### src/rtl/uart_tx_fifo.sv
`default_nettype none
// ============================================================================
//  Module      : uart_tx_fifo
//  Description : Parametrised UART transmitter with a small input FIFO and a
//                valid/ready handshake. Frame: start, DATA_BITS payload bits
//                (LSB first), optional parity bit, STOP_BITS stop bits.
//  Revision    : 1.0 - initial release
// ============================================================================
module uart_tx_fifo #(
    parameter int BAUD_DIV   = 10416,
    parameter int DATA_BITS  = 8,
    parameter int PARITY     = 0,
    parameter int STOP_BITS  = 1,
    parameter int FIFO_DEPTH = 4
) (
    input  logic                          clk,
    input  logic                          rst,
    input  logic                          valid,
    input  logic [DATA_BITS-1:0]          data,
    output logic                          ready,
    output logic                          dout,
    output logic                          busy,
    output logic [$clog2(FIFO_DEPTH):0]   fifo_count
);

    localparam int PTR_W  = $clog2(FIFO_DEPTH);
    localparam int CNT_W  = PTR_W + 1;
    localparam int BAUD_W = $clog2(BAUD_DIV * STOP_BITS) + 1;

    localparam logic [BAUD_W-1:0] c_cell_last = BAUD_W'(BAUD_DIV - 1);
    localparam logic [BAUD_W-1:0] c_stop_last = BAUD_W'(BAUD_DIV * STOP_BITS - 1);
    localparam logic [2:0]        c_bit_last  = 3'(DATA_BITS - 1);
    localparam logic [CNT_W-1:0]  c_full      = CNT_W'(FIFO_DEPTH);

    typedef enum logic [2:0] {
        S_IDLE   = 3'd0,
        S_START  = 3'd1,
        S_DATA   = 3'd2,
        S_PARITY = 3'd3,
        S_STOP   = 3'd4
    } state_t;

    state_t                 state_q, state_d;
    logic [BAUD_W-1:0]      baud_q, baud_d;
    logic [2:0]             bit_q, bit_d;
    logic [DATA_BITS-1:0]   shift_q, shift_d;
    logic                   par_q, par_d;
    logic                   dout_q, dout_d;

    logic [DATA_BITS-1:0]   mem_q [FIFO_DEPTH];
    logic [PTR_W-1:0]       wr_ptr_q, rd_ptr_q;
    logic [CNT_W-1:0]       count_q;

    logic                   w_push;
    logic                   w_pop;
    logic [DATA_BITS-1:0]   w_head;
    logic                   w_head_par;

    // ready depends only on registered occupancy, so a same-cycle pop never
    // opens the door for a write-through into a full FIFO.
    assign ready      = (count_q != c_full);
    assign w_push     = valid && ready;
    assign w_head     = mem_q[rd_ptr_q];
    assign w_head_par = (PARITY == 1) ? ~^w_head : ^w_head;

    assign dout       = dout_q;
    assign fifo_count = count_q;
    assign busy       = (state_q != S_IDLE) || (count_q != '0);

    // FIFO storage: written on every accepted word, pointers wrap naturally.
    always_ff @(posedge clk) begin
        if (w_push) begin
            mem_q[wr_ptr_q] <= data;
        end
    end

    // FIFO pointers and occupancy; push and pop together leave count unchanged.
    always_ff @(posedge clk) begin
        if (rst) begin
            wr_ptr_q <= '0;
            rd_ptr_q <= '0;
            count_q  <= '0;
        end else begin
            if (w_push) begin
                wr_ptr_q <= wr_ptr_q + 1'b1;
            end
            if (w_pop) begin
                rd_ptr_q <= rd_ptr_q + 1'b1;
            end
            case ({w_push, w_pop})
                2'b10:   count_q <= count_q + 1'b1;
                2'b01:   count_q <= count_q - 1'b1;
                default: count_q <= count_q;
            endcase
        end
    end

    // Transmitter state register; dout is registered from the current state
    // so it lags the FSM by one cycle and never glitches.
    always_ff @(posedge clk) begin
        if (rst) begin
            state_q <= S_IDLE;
            baud_q  <= '0;
            bit_q   <= '0;
            shift_q <= '0;
            par_q   <= 1'b0;
            dout_q  <= 1'b1;
        end else begin
            state_q <= state_d;
            baud_q  <= baud_d;
            bit_q   <= bit_d;
            shift_q <= shift_d;
            par_q   <= par_d;
            dout_q  <= dout_d;
        end
    end

    // Next-state, bit timing, FIFO pop and serial line value.
    always_comb begin
        state_d = state_q;
        baud_d  = baud_q;
        bit_d   = bit_q;
        shift_d = shift_q;
        par_d   = par_q;
        w_pop   = 1'b0;
        dout_d  = 1'b1;

        case (state_q)
            S_IDLE: begin
                dout_d = 1'b1;
                baud_d = '0;
                if (count_q != '0) begin
                    w_pop   = 1'b1;
                    shift_d = w_head;
                    par_d   = w_head_par;
                    bit_d   = '0;
                    state_d = S_START;
                end
            end
            S_START: begin
                dout_d = 1'b0;
                if (baud_q == c_cell_last) begin
                    baud_d  = '0;
                    bit_d   = '0;
                    state_d = S_DATA;
                end else begin
                    baud_d = baud_q + 1'b1;
                end
            end
            S_DATA: begin
                dout_d = shift_q[0];
                if (baud_q == c_cell_last) begin
                    baud_d  = '0;
                    shift_d = shift_q >> 1;
                    if (bit_q == c_bit_last) begin
                        state_d = (PARITY != 0) ? S_PARITY : S_STOP;
                    end else begin
                        bit_d = bit_q + 1'b1;
                    end
                end else begin
                    baud_d = baud_q + 1'b1;
                end
            end
            S_PARITY: begin
                dout_d = par_q;
                if (baud_q == c_cell_last) begin
                    baud_d  = '0;
                    state_d = S_STOP;
                end else begin
                    baud_d = baud_q + 1'b1;
                end
            end
            S_STOP: begin
                dout_d = 1'b1;
                if (baud_q == c_stop_last) begin
                    baud_d = '0;
                    if (count_q != '0) begin
                        // Back-to-back frames: no idle cell between them.
                        w_pop   = 1'b1;
                        shift_d = w_head;
                        par_d   = w_head_par;
                        bit_d   = '0;
                        state_d = S_START;
                    end else begin
                        state_d = S_IDLE;
                    end
                end else begin
                    baud_d = baud_q + 1'b1;
                end
            end
            default: begin
                state_d = S_IDLE;
                baud_d  = '0;
            end
        endcase
    end

endmodule
`default_nettype wire
### config.mk
export PLATFORM = ihp-sg13g2
export DESIGN_NAME = uart_tx_fifo
export DESIGN_NICKNAME = d
export VERILOG_FILES = /design/src/rtl/uart_tx_fifo.sv
export SDC_FILE = /design/constraint.sdc
export NUM_CORES = 1
export LEC_CHECK = 0
export BUFFER_PORTS_ARGS = -buffer_cell sg13g2_buf_2
export CORE_MARGIN = 20
export CORE_UTILIZATION = 55
export CTS_CLUSTER_SIZE = 4
export DETAILED_ROUTE_END_ITERATION = 7
export HOLD_SLACK_MARGIN = 0.05
export PLACE_DENSITY = 0.74
export SLEW_MARGIN = 20
export SYNTH_ARGS = -nofsm -noshare
export SYNTH_HDL_FRONTEND = slang
export SYNTH_SLANG_ARGS = --single-unit
### constraint.sdc
create_clock -name clk -period 2.6 [get_ports clk]
set_input_delay 0.52 -clock clk [delete_from_list [all_inputs] [get_ports clk]]
set_output_delay 0.52 -clock clk [all_outputs]
set_load 0.02 [all_outputs]
==> results.json, run 1 <==
{
  "status": "complete, but fails checks",
  "violations": "max-fanout violations",
  "mappedNetlistArea_um2": 6410,
  "setup_viol": 0,
  "dr.pass1.iters": 4,
  "cts.sink_count": 72,
  "drv_fanout": 1,
  "cts_root_buffer": "buf_4",
  "cap_violations": 0,
  "wl_metal4_um": 89,
  "hold_path.class": "flip-flop to flip-flop",
  "cts_resized": 0,
  "antenna_left": 0,
  "start_kind": "flip-flop",
  "row_count": 27,
  "post-route-drc-count": 0,
  "post-route-util_pct": 68.1,
  "ys_warn_count": 1,
  "clkLatencyLatePin_ns": 0.33,
  "ys_seq_area_share_pct": 55.0,
  "finalHoldViolCount": 0,
  "critPathMaxStageDelay_ns": 0.40,
  "fmax_mhz": 575,
  "nNetsFinal": 422,
  "wl_per_cell_um": 21.3,
  "routed_wl_mm": 8.89,
  "powerDensity_nw_per_um2": 461,
  "switching_share_pct": 20.9,
  "internal_power_w": 0.00272,
  "grt_util_all_layers_pct": 5.89,
  "period_minus_slack_ns": 1.74,
  "core_area_um2": 11000,
  "cp_num_buf_inv": 0,
  "metal2_length_mm": 5.25,
  "setup_ws_ns": 0.859,
  "report.final.slew_viol_count": 0,
  "multi_input_area_um2": 2720,
  "via_count": 2316,
  "postCtsSetupBuffers": 0,
  "holdBufCountCts": 0,
  "grt_antenna_before_repair": 0,
  "numCtsBuffers": 17,
  "path_class": "flip-flop to flip-flop",
  "routabilityCongestion": 0.471,
  "syn_inst": 308,
  "p_leak_nw": 263,
  "cts_tree": "built",
  "relSlewSlack_pct": 75.1,
  "power_frac_comb_pct": 20.7,
  "io_buffer_count": 16,
  "initial_core_util_pct": 58.4,
  "synth_top_area_cell": "dfrbpq_1",
  "drt_iter0_drc": 149,
  "peakVddDrop_v": 0.00599,
  "tightest_slew_ns": 0.626,
  "diodes": 0,
  "synth_top_area_share_pct": 55.0,
  "synth.area.top_cells": "dfrbpq_1 (55%), mux2_1 (12%), mux4_1 (4.8%)",
  "fin_crit_sh_pct": 66.9,
  "cp_data_required_time_ns": 2.79,
  "cp_cell_sequence": "and4_2, nand4_1, o21ai_1, a21oi_2, or4_1, a21oi_1",
  "grt_max_degree": 17,
  "synth_area_per_cell_um2": 20.8,
  "metal3_length_mm": 3.55,
  "rsz0062_at_grt": "no",
  "seq_area_um2": 3530,
  "io_pins": 17,
  "area_growth_syn_to_layout_pct": 16.5,
  "fill_cells": 497,
  "yosysUniqueCellTypes": 34,
  "cts.htree.levels": 4,
  "die_h_um": 148,
  "crit_slowest_cell": "o21ai_1",
  "synth_flop_cell": "dfrbpq_1",
  "crit_family": "compound AO/OA/AOI/OAI gates",
  "n_tap_cell": 0,
  "hpwl_mm": 6.64,
  "p_sw_w": 0.000720,
  "p_total_w": 0.00344,
  "pwr-share-seq_pct": 57.1,
  "grt_overflow_total": 0,
  "fin_skew_ns": 0.00417,
  "cts_max_path_buffers": 2,
  "clkPwrFrac_pct": 22.2,
  "arrival_ns": 1.93,
  "ys_ff_latch": 72,
  "die_x_um": 148,
  "crit_path_end_kind": "flip-flop",
  "clkTransAtPathRegs_ns": 0.03,
  "die-area_um2": 21900,
  "finalSetupTns_ns": 0,
  "crit_fanout": 7,
  "grt_pass1_vias": 2375,
  "final_layout_size_suffix_gt1_share_pct": 9.11,
  "place_ws_ns": 0.885,
  "grt_pass1_wl_mm": 14.3,
  "vias_per_cell": 5.55
}
## layer usage
| layer | track usage, % | up-vias | part of all wire (%) |
|---|---|---|---|
| Metal5 | 0 | - | 0 |
| Metal4 | 0 | 0 | 1.0 |
| Metal3 | 8.38 | 16 | 40 |
| Metal2 | 16.2 | 1027 | 59 |
| Metal1 | - | 1273 | - |
## worst register-to-register path: stages, from the launching register on
cell and delay (ns):
dfrbpq_1 0.22, and4_2 0.22, nand4_1 0.22, o21ai_1 0.40, a21oi_2 0.20, or4_1 0.23, a21oi_1 0.11
## cell usage after synthesis, drive strengths merged, types with 3 or more instances
cell type	count
a21oi	18
and3	3
buf	16
dfrbpq	72
inv	5
mux2	43
mux4	8
nand2	20
nand2b	10
nand3	7
nand3b	3
nand4	5
nor2	31
nor2b	8
nor3	5
nor4	3
o21ai	6
or2	3
or3	5
xnor2	16
xor2	11
## power groups by stage
stage	combinational [W]	clock [W]	sequential (W)
detailed placement	0.000715	0	0.00198
CTS	0.000721	0.000779	0.00197
floorplan	0.000603	0	0.00192
global route	0.000783	0.000821	0.00198
finish	0.000713	0.000765	0.00196
global placement	0.000706	0	0.00197
## cell usage in the layout (no fill, tap or decap)
cell	Yosys	routed
or3_2	2	2
and4_2	1	1
nor4_1	3	3
a21oi_1	17	17
a22oi_1	1	1
and2_1	2	2
mux4_1	8	8
nor2b_1	8	8
xor2_1	11	11
nand3_1	7	7
a21o_1	1	1
xnor2_1	16	16
nor2_1	31	31
nand2b_1	10	10
nand4_1	5	5
a221oi_1	1	1
buf_8	0	16
nand2_1	19	19
buf_2	1	16
or4_1	2	2
nand2_2	1	1
or2_1	3	3
dfrbpq_1	72	72
and4_1	1	1
buf_4	2	1
or3_1	3	3
buf_1	13	13
mux2_1	43	43
and3_1	3	3
nor3_1	5	5
a21oi_2	1	1
inv_1	5	13
nand3b_1	3	3
tiehi	1	72
o21ai_1	6	6
## worst paths after layout
path,from,endpoint,slack (ns),cells after the start
setup / recovery,baud_q[0]$_SDFF_PP0_,bit_q[1]$_SDFFE_PP0P_,0.86,6
hold / removal,par_q$_SDFFE_PP0P_,par_q$_SDFFE_PP0P_,0.30,2
setup reg to reg,baud_q[0]$_SDFF_PP0_,bit_q[1]$_SDFFE_PP0P_,0.86,6
hold reg to reg,par_q$_SDFFE_PP0P_,par_q$_SDFFE_PP0P_,0.30,2
## kinds of logic (layout without fill, tap and decap cells)
family,after synthesis,in the layout,share of synthesized area (%)
simple gates,109,109,15.3
xor+xnor,27,27,6.11
other cells,1,72,0.113
compound gates,27,27,4.07
mux,51,51,16.9
flops,72,72,55.0
buf+inv,21,59,2.49
## stage by stage
stage / instances / area, µm² / hold slack (ns)
final: 417 / 7470 / 0.297
after CTS: 417 / 7470 / 0.299
after detailed placement: 392 / 7040 / 0.290
after global routing: 417 / 7470 / 0.319
after global placement: 392 / 7040 / 0.281
after floorplan: 379 / 6930 / 0.265
## area by class of cell
cell class / count / area share, %
Sequential cell: 72 / 47.2
Multi-Input combinational cell: 214 / 36.4
Clock buffer: 17 / 5.25
Inverter: 5 / 0.364
Timing Repair Buffer: 29 / 3.21
Clock inverter: 8 / 0.583
Tie cell: 72 / 6.99
## registers in the layout (all words and copies together) (netlist names), named ones only
| register | count |
|---|---|
| dout | 1 |
| par_q | 1 |
| shift_q | 8 |
| baud_q | 15 |
| wr_ptr_q | 2 |
| bit_q | 3 |
| fifo_count | 3 |
| mem_q | 32 |
| rd_ptr_q | 2 |
| state_q | 3 |
Power figures use the tool's default switching activity.
==> run 2, diff against run 1 <==
Clock period 2.6 ns to 1.8 ns, I/O delays scaled along.
==> run 2 against run 1 <==
  * The run still ends with max-fanout violations unresolved
  * Sequential power grew 44%
  * Maximum frequency grew 12%
  * Worst setup slack lost 0.62 ns
  * Global-route usage is essentially flat
  * Combinational power grew 47%
  * First-iteration DRC count shrank 46%
  * Core utilization grew 0.33 points
  * Register-to-register slack lost 0.62 ns
  * Cell count grew 1.2%
  * Largest power group unchanged
==> results.json, run 2 (synthesis results as in run 1) <==
{
  "seq_area_um2": 3530,
  "cp_data_required_time_ns": 2.01,
  "hold_path.class": "input pin to flip-flop",
  "finalSetupTns_ns": 0,
  "metal2_length_mm": 5.18,
  "grt_pass1_vias": 2427,
  "multi_input_area_um2": 2720,
  "place_ws_ns": 0.249,
  "wl_metal4_um": 75,
  "row_count": 27,
  "relSlewSlack_pct": 76.8,
  "crit_path_end_kind": "flip-flop",
  "clkTransAtPathRegs_ns": 0.03,
  "finalHoldViolCount": 0,
  "fmax_mhz": 641,
  "io_pins": 17,
  "grt_antenna_before_repair": 0,
  "cts_max_path_buffers": 2,
  "report.final.slew_viol_count": 0,
  "cts_tree": "built",
  "crit_slowest_cell": "dfrbpq_1",
  "nNetsFinal": 427,
  "p_leak_nw": 261,
  "antenna_left": 0,
  "die_h_um": 148,
  "routed_wl_mm": 8.82,
  "setup_viol": 0,
  "fill_cells": 499,
  "top_register": "mem_q",
  "via_count": 2289,
  "n_tap_cell": 0,
  "cts_resized": 0,
  "grt_util_all_layers_pct": 5.92,
  "cap_violations": 0,
  "crit_fanout": 7,
  "io_buffer_count": 16,
  "tightest_slew_ns": 0.582,
  "setup_ws_ns": 0.240,
  "arrival_ns": 1.77,
  "die_x_um": 148,
  "final_layout_size_suffix_gt1_share_pct": 9.00,
  "grt_pass1_wl_mm": 14.5,
  "holdWs_ns": 0.186,
  "grt_max_degree": 17,
  "path_common_cell": "mux2_1",
  "core_area_um2": 11000,
  "status": "complete, but fails checks",
  "reg_top3": "mem_q: 32 flops, baud_q: 15 flops, shift_q: 8 flops",
  "wl_per_cell_um": 20.9,
  "initial_core_util_pct": 58.4,
  "postCtsSetupBuffers": 0,
  "cts.htree.levels": 4,
  "rsz0062_at_grt": "no",
  "hpwl_mm": 6.44,
  "area_growth_syn_to_layout_pct": 17.1,
  "peakVddDrop_v": 0.00507,
  "dr.pass1.iters": 4,
  "vias_per_cell": 5.42,
  "period_minus_slack_ns": 1.56,
  "start_kind": "flip-flop",
  "cp_cell_sequence": "and4_2, nand4_1, o21ai_1, buf_1, nand2_2, mux2_1, mux2_1",
  "drv_fanout": 1,
  "cts.sink_count": 72,
  "post-route-util_pct": 68.4,
  "drt_iter0_drc": 80,
  "violations": "max-fanout violations",
  "fin_skew_ns": 0.00952,
  "layout_common_cells": "dfrbpq_1 (72), tiehi (72), mux2_1 (43)",
  "diodes": 0,
  "clkLatencyLatePin_ns": 0.33,
  "path_class": "flip-flop to flip-flop",
  "die-area_um2": 21900,
  "grt_overflow_total": 0,
  "critPathMaxStageDelay_ns": 0.23,
  "numCtsBuffers": 17,
  "cts_root_buffer": "buf_4",
  "metal3_length_mm": 3.56,
  "largest_reg_flops": 32,
  "fin_crit_sh_pct": 86.6,
  "post-route-drc-count": 0,
  "routabilityCongestion": 0.472,
  "powerDensity_nw_per_um2": 664,
  "holdBufCountCts": 0,
  "p_total_w": 0.00499
}
## run 2: per-stage QoR
stage               instances  instance area [µm²]
floorplan                 379                 6930
global placement          397                 7070
global route              422                 7510
detailed placement        397                 7070
finish                    422                 7510
CTS                       422                 7510
## run 2: worst paths after layout
check                                     startpoint                    endpoint  slack [ns]  cells past startpoint
worst max-delay path            baud_q[0]$_SDFF_PP0_  fifo_count[1]$_SDFFE_PP0P_        0.24                      7
worst min-delay path                             rst       bit_q[2]$_SDFFE_PP0P_        0.19                      2
worst max register to register  baud_q[0]$_SDFF_PP0_  fifo_count[1]$_SDFFE_PP0P_        0.24                      7
worst min register to register    par_q$_SDFFE_PP0P_          par_q$_SDFFE_PP0P_        0.30                      2
## run 2: cell type report
| cell class | instances | area share (%) |
|---|---|---|
| clock buffer | 17 | 5.22 |
| multi-input combinational | 214 | 36.2 |
| inverter | 5 | 0.362 |
| sequential | 72 | 47.0 |
| timing repair buffer | 34 | 3.67 |
| tie | 72 | 6.96 |
| clock inverter | 8 | 0.580 |
## run 2: power by group
group / switching [W] / total [W] / internal, W
Sequential: 0.000172 / 0.00283 / 0.00266
Clock: 0.000428 / 0.00111 / 0.000682
Combinational: 0.000449 / 0.00105 / 0.000601
Total: 0.00105 / 0.00499 / 0.00394
## run 2: layer usage
layer | GRT usage (%) | vias up | part of all wire, %
Metal1 | - | 1289 | -
Metal2 | 15.9 | 980 | 59
Metal3 | 8.65 | 20 | 40
Metal5 | 0 | - | 0
Metal4 | 0 | 0 | 0.85
## run 2: critical path, delay by kind of cell (launching register included)
kind	cells	cell delay, ns
and+or+nand+nor	3	0.57
DFF	1	0.23
muxes	2	0.32
AOI/OAI and AO/OA	1	0.14
buffers and inverters	1	0.19
==> run 3, diff against run 2 <==
Settings changed: MAX_ROUTING_LAYER from default to Metal4.
==> run 3 against run 2 <==
  * Via count up 0.39%
  * Highest routed layer unchanged
  * Worst hold slack worse by 0.0032 ns
  * Critical endpoint unchanged
  * Critical path type unchanged
  * The flow still finishes with violations (max-fanout violations)
  * Power about the same
  * Largest power group unchanged
==> results.json, run 3 (synthesis results as in run 1) <==
{
  "status": "complete, but fails checks",
  "violations": "max-fanout violations",
  "relSlewSlack_pct": 76.8,
  "report.final.slew_viol_count": 0,
  "period_minus_slack_ns": 1.56,
  "reg_top3": "mem_q: 32 flops, baud_q: 15 flops, shift_q: 8 flops",
  "power_frac_comb_pct": 21.0,
  "finalSetupTns_ns": 0,
  "crit_slowest_cell": "dfrbpq_1",
  "largest_reg_flops": 32,
  "cts_tree": "built",
  "cts.htree.levels": 4,
  "final_layout_size_suffix_gt1_share_pct": 9.00,
  "switching_share_pct": 21.0,
  "powerDensity_nw_per_um2": 664,
  "nNetsFinal": 427,
  "hold_path.class": "input pin to flip-flop",
  "p_total_w": 0.00499,
  "die_x_um": 148,
  "holdBufCountCts": 0,
  "grtUsagemetal2_pct": 15.9,
  "fmax_mhz": 639,
  "setup_viol": 0,
  "cts.sink_count": 72,
  "drv_fanout": 1,
  "io_pins": 17,
  "crit_path_end_kind": "flip-flop",
  "grt_util_all_layers_pct": 8.22,
  "hpwl_mm": 6.44,
  "start_kind": "flip-flop",
  "io_buffer_count": 16,
  "area_growth_syn_to_layout_pct": 17.1,
  "internal_power_w": 0.00394,
  "diodes": 0,
  "pwr-share-seq_pct": 56.7,
  "numCtsBuffers": 17,
  "rrSetupSlack_ns": 0.24,
  "antenna_left": 0,
  "crit_fanout": 7,
  "grtUsagemetal4_pct": 0,
  "postCtsSetupBuffers": 0,
  "vias_per_cell": 5.45,
  "cts_resized": 0,
  "grt_max_degree": 17,
  "fin_crit_sh_pct": 86.9,
  "crit_path_end": "fifo_count[1]$_SDFFE_PP0P_",
  "rr_endpoint": "fifo_count[1]$_SDFFE_PP0P_",
  "clkTransAtPathRegs_ns": 0.03,
  "cp_data_required_time_ns": 2.01,
  "n_tap_cell": 0,
  "grt_antenna_before_repair": 0,
  "p_leak_nw": 261,
  "row_count": 27,
  "routed_wl_mm": 8.81,
  "crit_start": "baud_q[0]$_SDFF_PP0_",
  "critPathMaxStageDelay_ns": 0.23,
  "use_metal3_pct": 8.65,
  "wl_per_cell_um": 20.9,
  "rsz0062_at_grt": "no",
  "top_register": "mem_q",
  "drt_iter0_drc": 75,
  "grt_overflow_total": 0,
  "p_sw_w": 0.00105,
  "peakVddDrop_v": 0.00511,
  "tightest_slew_ns": 0.582,
  "clkPwrFrac_pct": 22.3,
  "cts_root_buffer": "buf_4",
  "initial_core_util_pct": 58.4,
  "cts_max_path_buffers": 2,
  "die_h_um": 148,
  "cap_violations": 0,
  "grt_pass1_vias": 2438,
  "via_count": 2298,
  "arrival_ns": 1.78,
  "die-area_um2": 21900,
  "post-route-drc-count": 0,
  "fin_skew_ns": 0.00447,
  "path_class": "flip-flop to flip-flop",
  "cp_cell_sequence": "and4_2, nand4_1, o21ai_1, buf_1, nand2_2, mux2_1, mux2_1",
  "path_common_cell": "mux2_1",
  "finalHoldViolCount": 0,
  "reg2reg_depth": 7,
  "top_usage_layer": "Metal2",
  "grt_pass1_wl_mm": 14.6,
  "layout_common_cells": "dfrbpq_1 (72), tiehi (72), mux2_1 (43)",
  "routabilityCongestion": 0.579,
  "dr.pass1.iters": 4,
  "r2r_start": "baud_q[0]$_SDFF_PP0_",
  "core_area_um2": 11000,
  "clkLatencyLatePin_ns": 0.33
}
## run 3: cell counts in the layout (fill, tap and decap cells not counted)
No cell type changed its count.
## run 3: stage by stage
stage	setup slack (ns)	hold WS, ns	instance area (µm²)	instances	util (%)
after floorplan	0.324	0.265	6930	379	-
after global placement	0.283	0.280	7070	397	64.5
after CTS	0.234	0.170	7510	422	68.4
after detailed placement	0.249	0.290	7070	397	64.5
final	0.236	0.183	7510	422	68.4
after global routing	0.120	0.176	7510	422	68.4
## run 3: critical path, delay by kind of cell (launching register included)
family	cells	cell delay, ns
AND/OR/NAND/NOR	3	0.57
multiplexers	2	0.33
flip-flops	1	0.23
buffers and inverters	1	0.19
AO/OA/AOI/OAI	1	0.14
## run 3: worst min-delay path by stage
| stage | endpoint | startpoint | depth (start not counted) |
|---|---|---|---|
| after floorplan | par_q$_SDFFE_PP0P_ | par_q$_SDFFE_PP0P_ | 2 |
| after global placement | par_q$_SDFFE_PP0P_ | par_q$_SDFFE_PP0P_ | 2 |
| after detailed placement | par_q$_SDFFE_PP0P_ | par_q$_SDFFE_PP0P_ | 2 |
| after CTS | bit_q[1]$_SDFFE_PP0P_ | rst | 2 |
| after global routing | bit_q[1]$_SDFFE_PP0P_ | rst | 2 |
| final | bit_q[2]$_SDFFE_PP0P_ | rst | 2 |
## run 3: per-layer routing
metal,up-vias,share of wire [%],wire [µm]
Metal5,-,0,0
Metal4,0,0.74,65
Metal3,21,40,3560
Metal2,988,59,5190
Metal1,1289,-,-
## run 3: cell type report
cell class              instances  area, µm²
clock inverters                 8       43.5
clock buffers                  17        392
fillers                       499       3470
inverters                       5       27.2
tie cells                      72        523
repair buffers                 34        276
multi-input cells             214       2720
flip-flops and latches         72       3530
## run 3: power by group through the flow
| stage | sequential (W) | clock (W) | combinational, W |
|---|---|---|---|
| 3_5_place_dp | 0.00285 | 0 | 0.00105 |
| 2_1_floorplan | 0.00278 | 0 | 0.000872 |
| 6_report | 0.00283 | 0.00111 | 0.00105 |
| 4_1_cts | 0.00283 | 0.00114 | 0.00106 |
| 5_1_grt | 0.00286 | 0.00120 | 0.00115 |
| 3_3_place_gp | 0.00284 | 0 | 0.00103 |
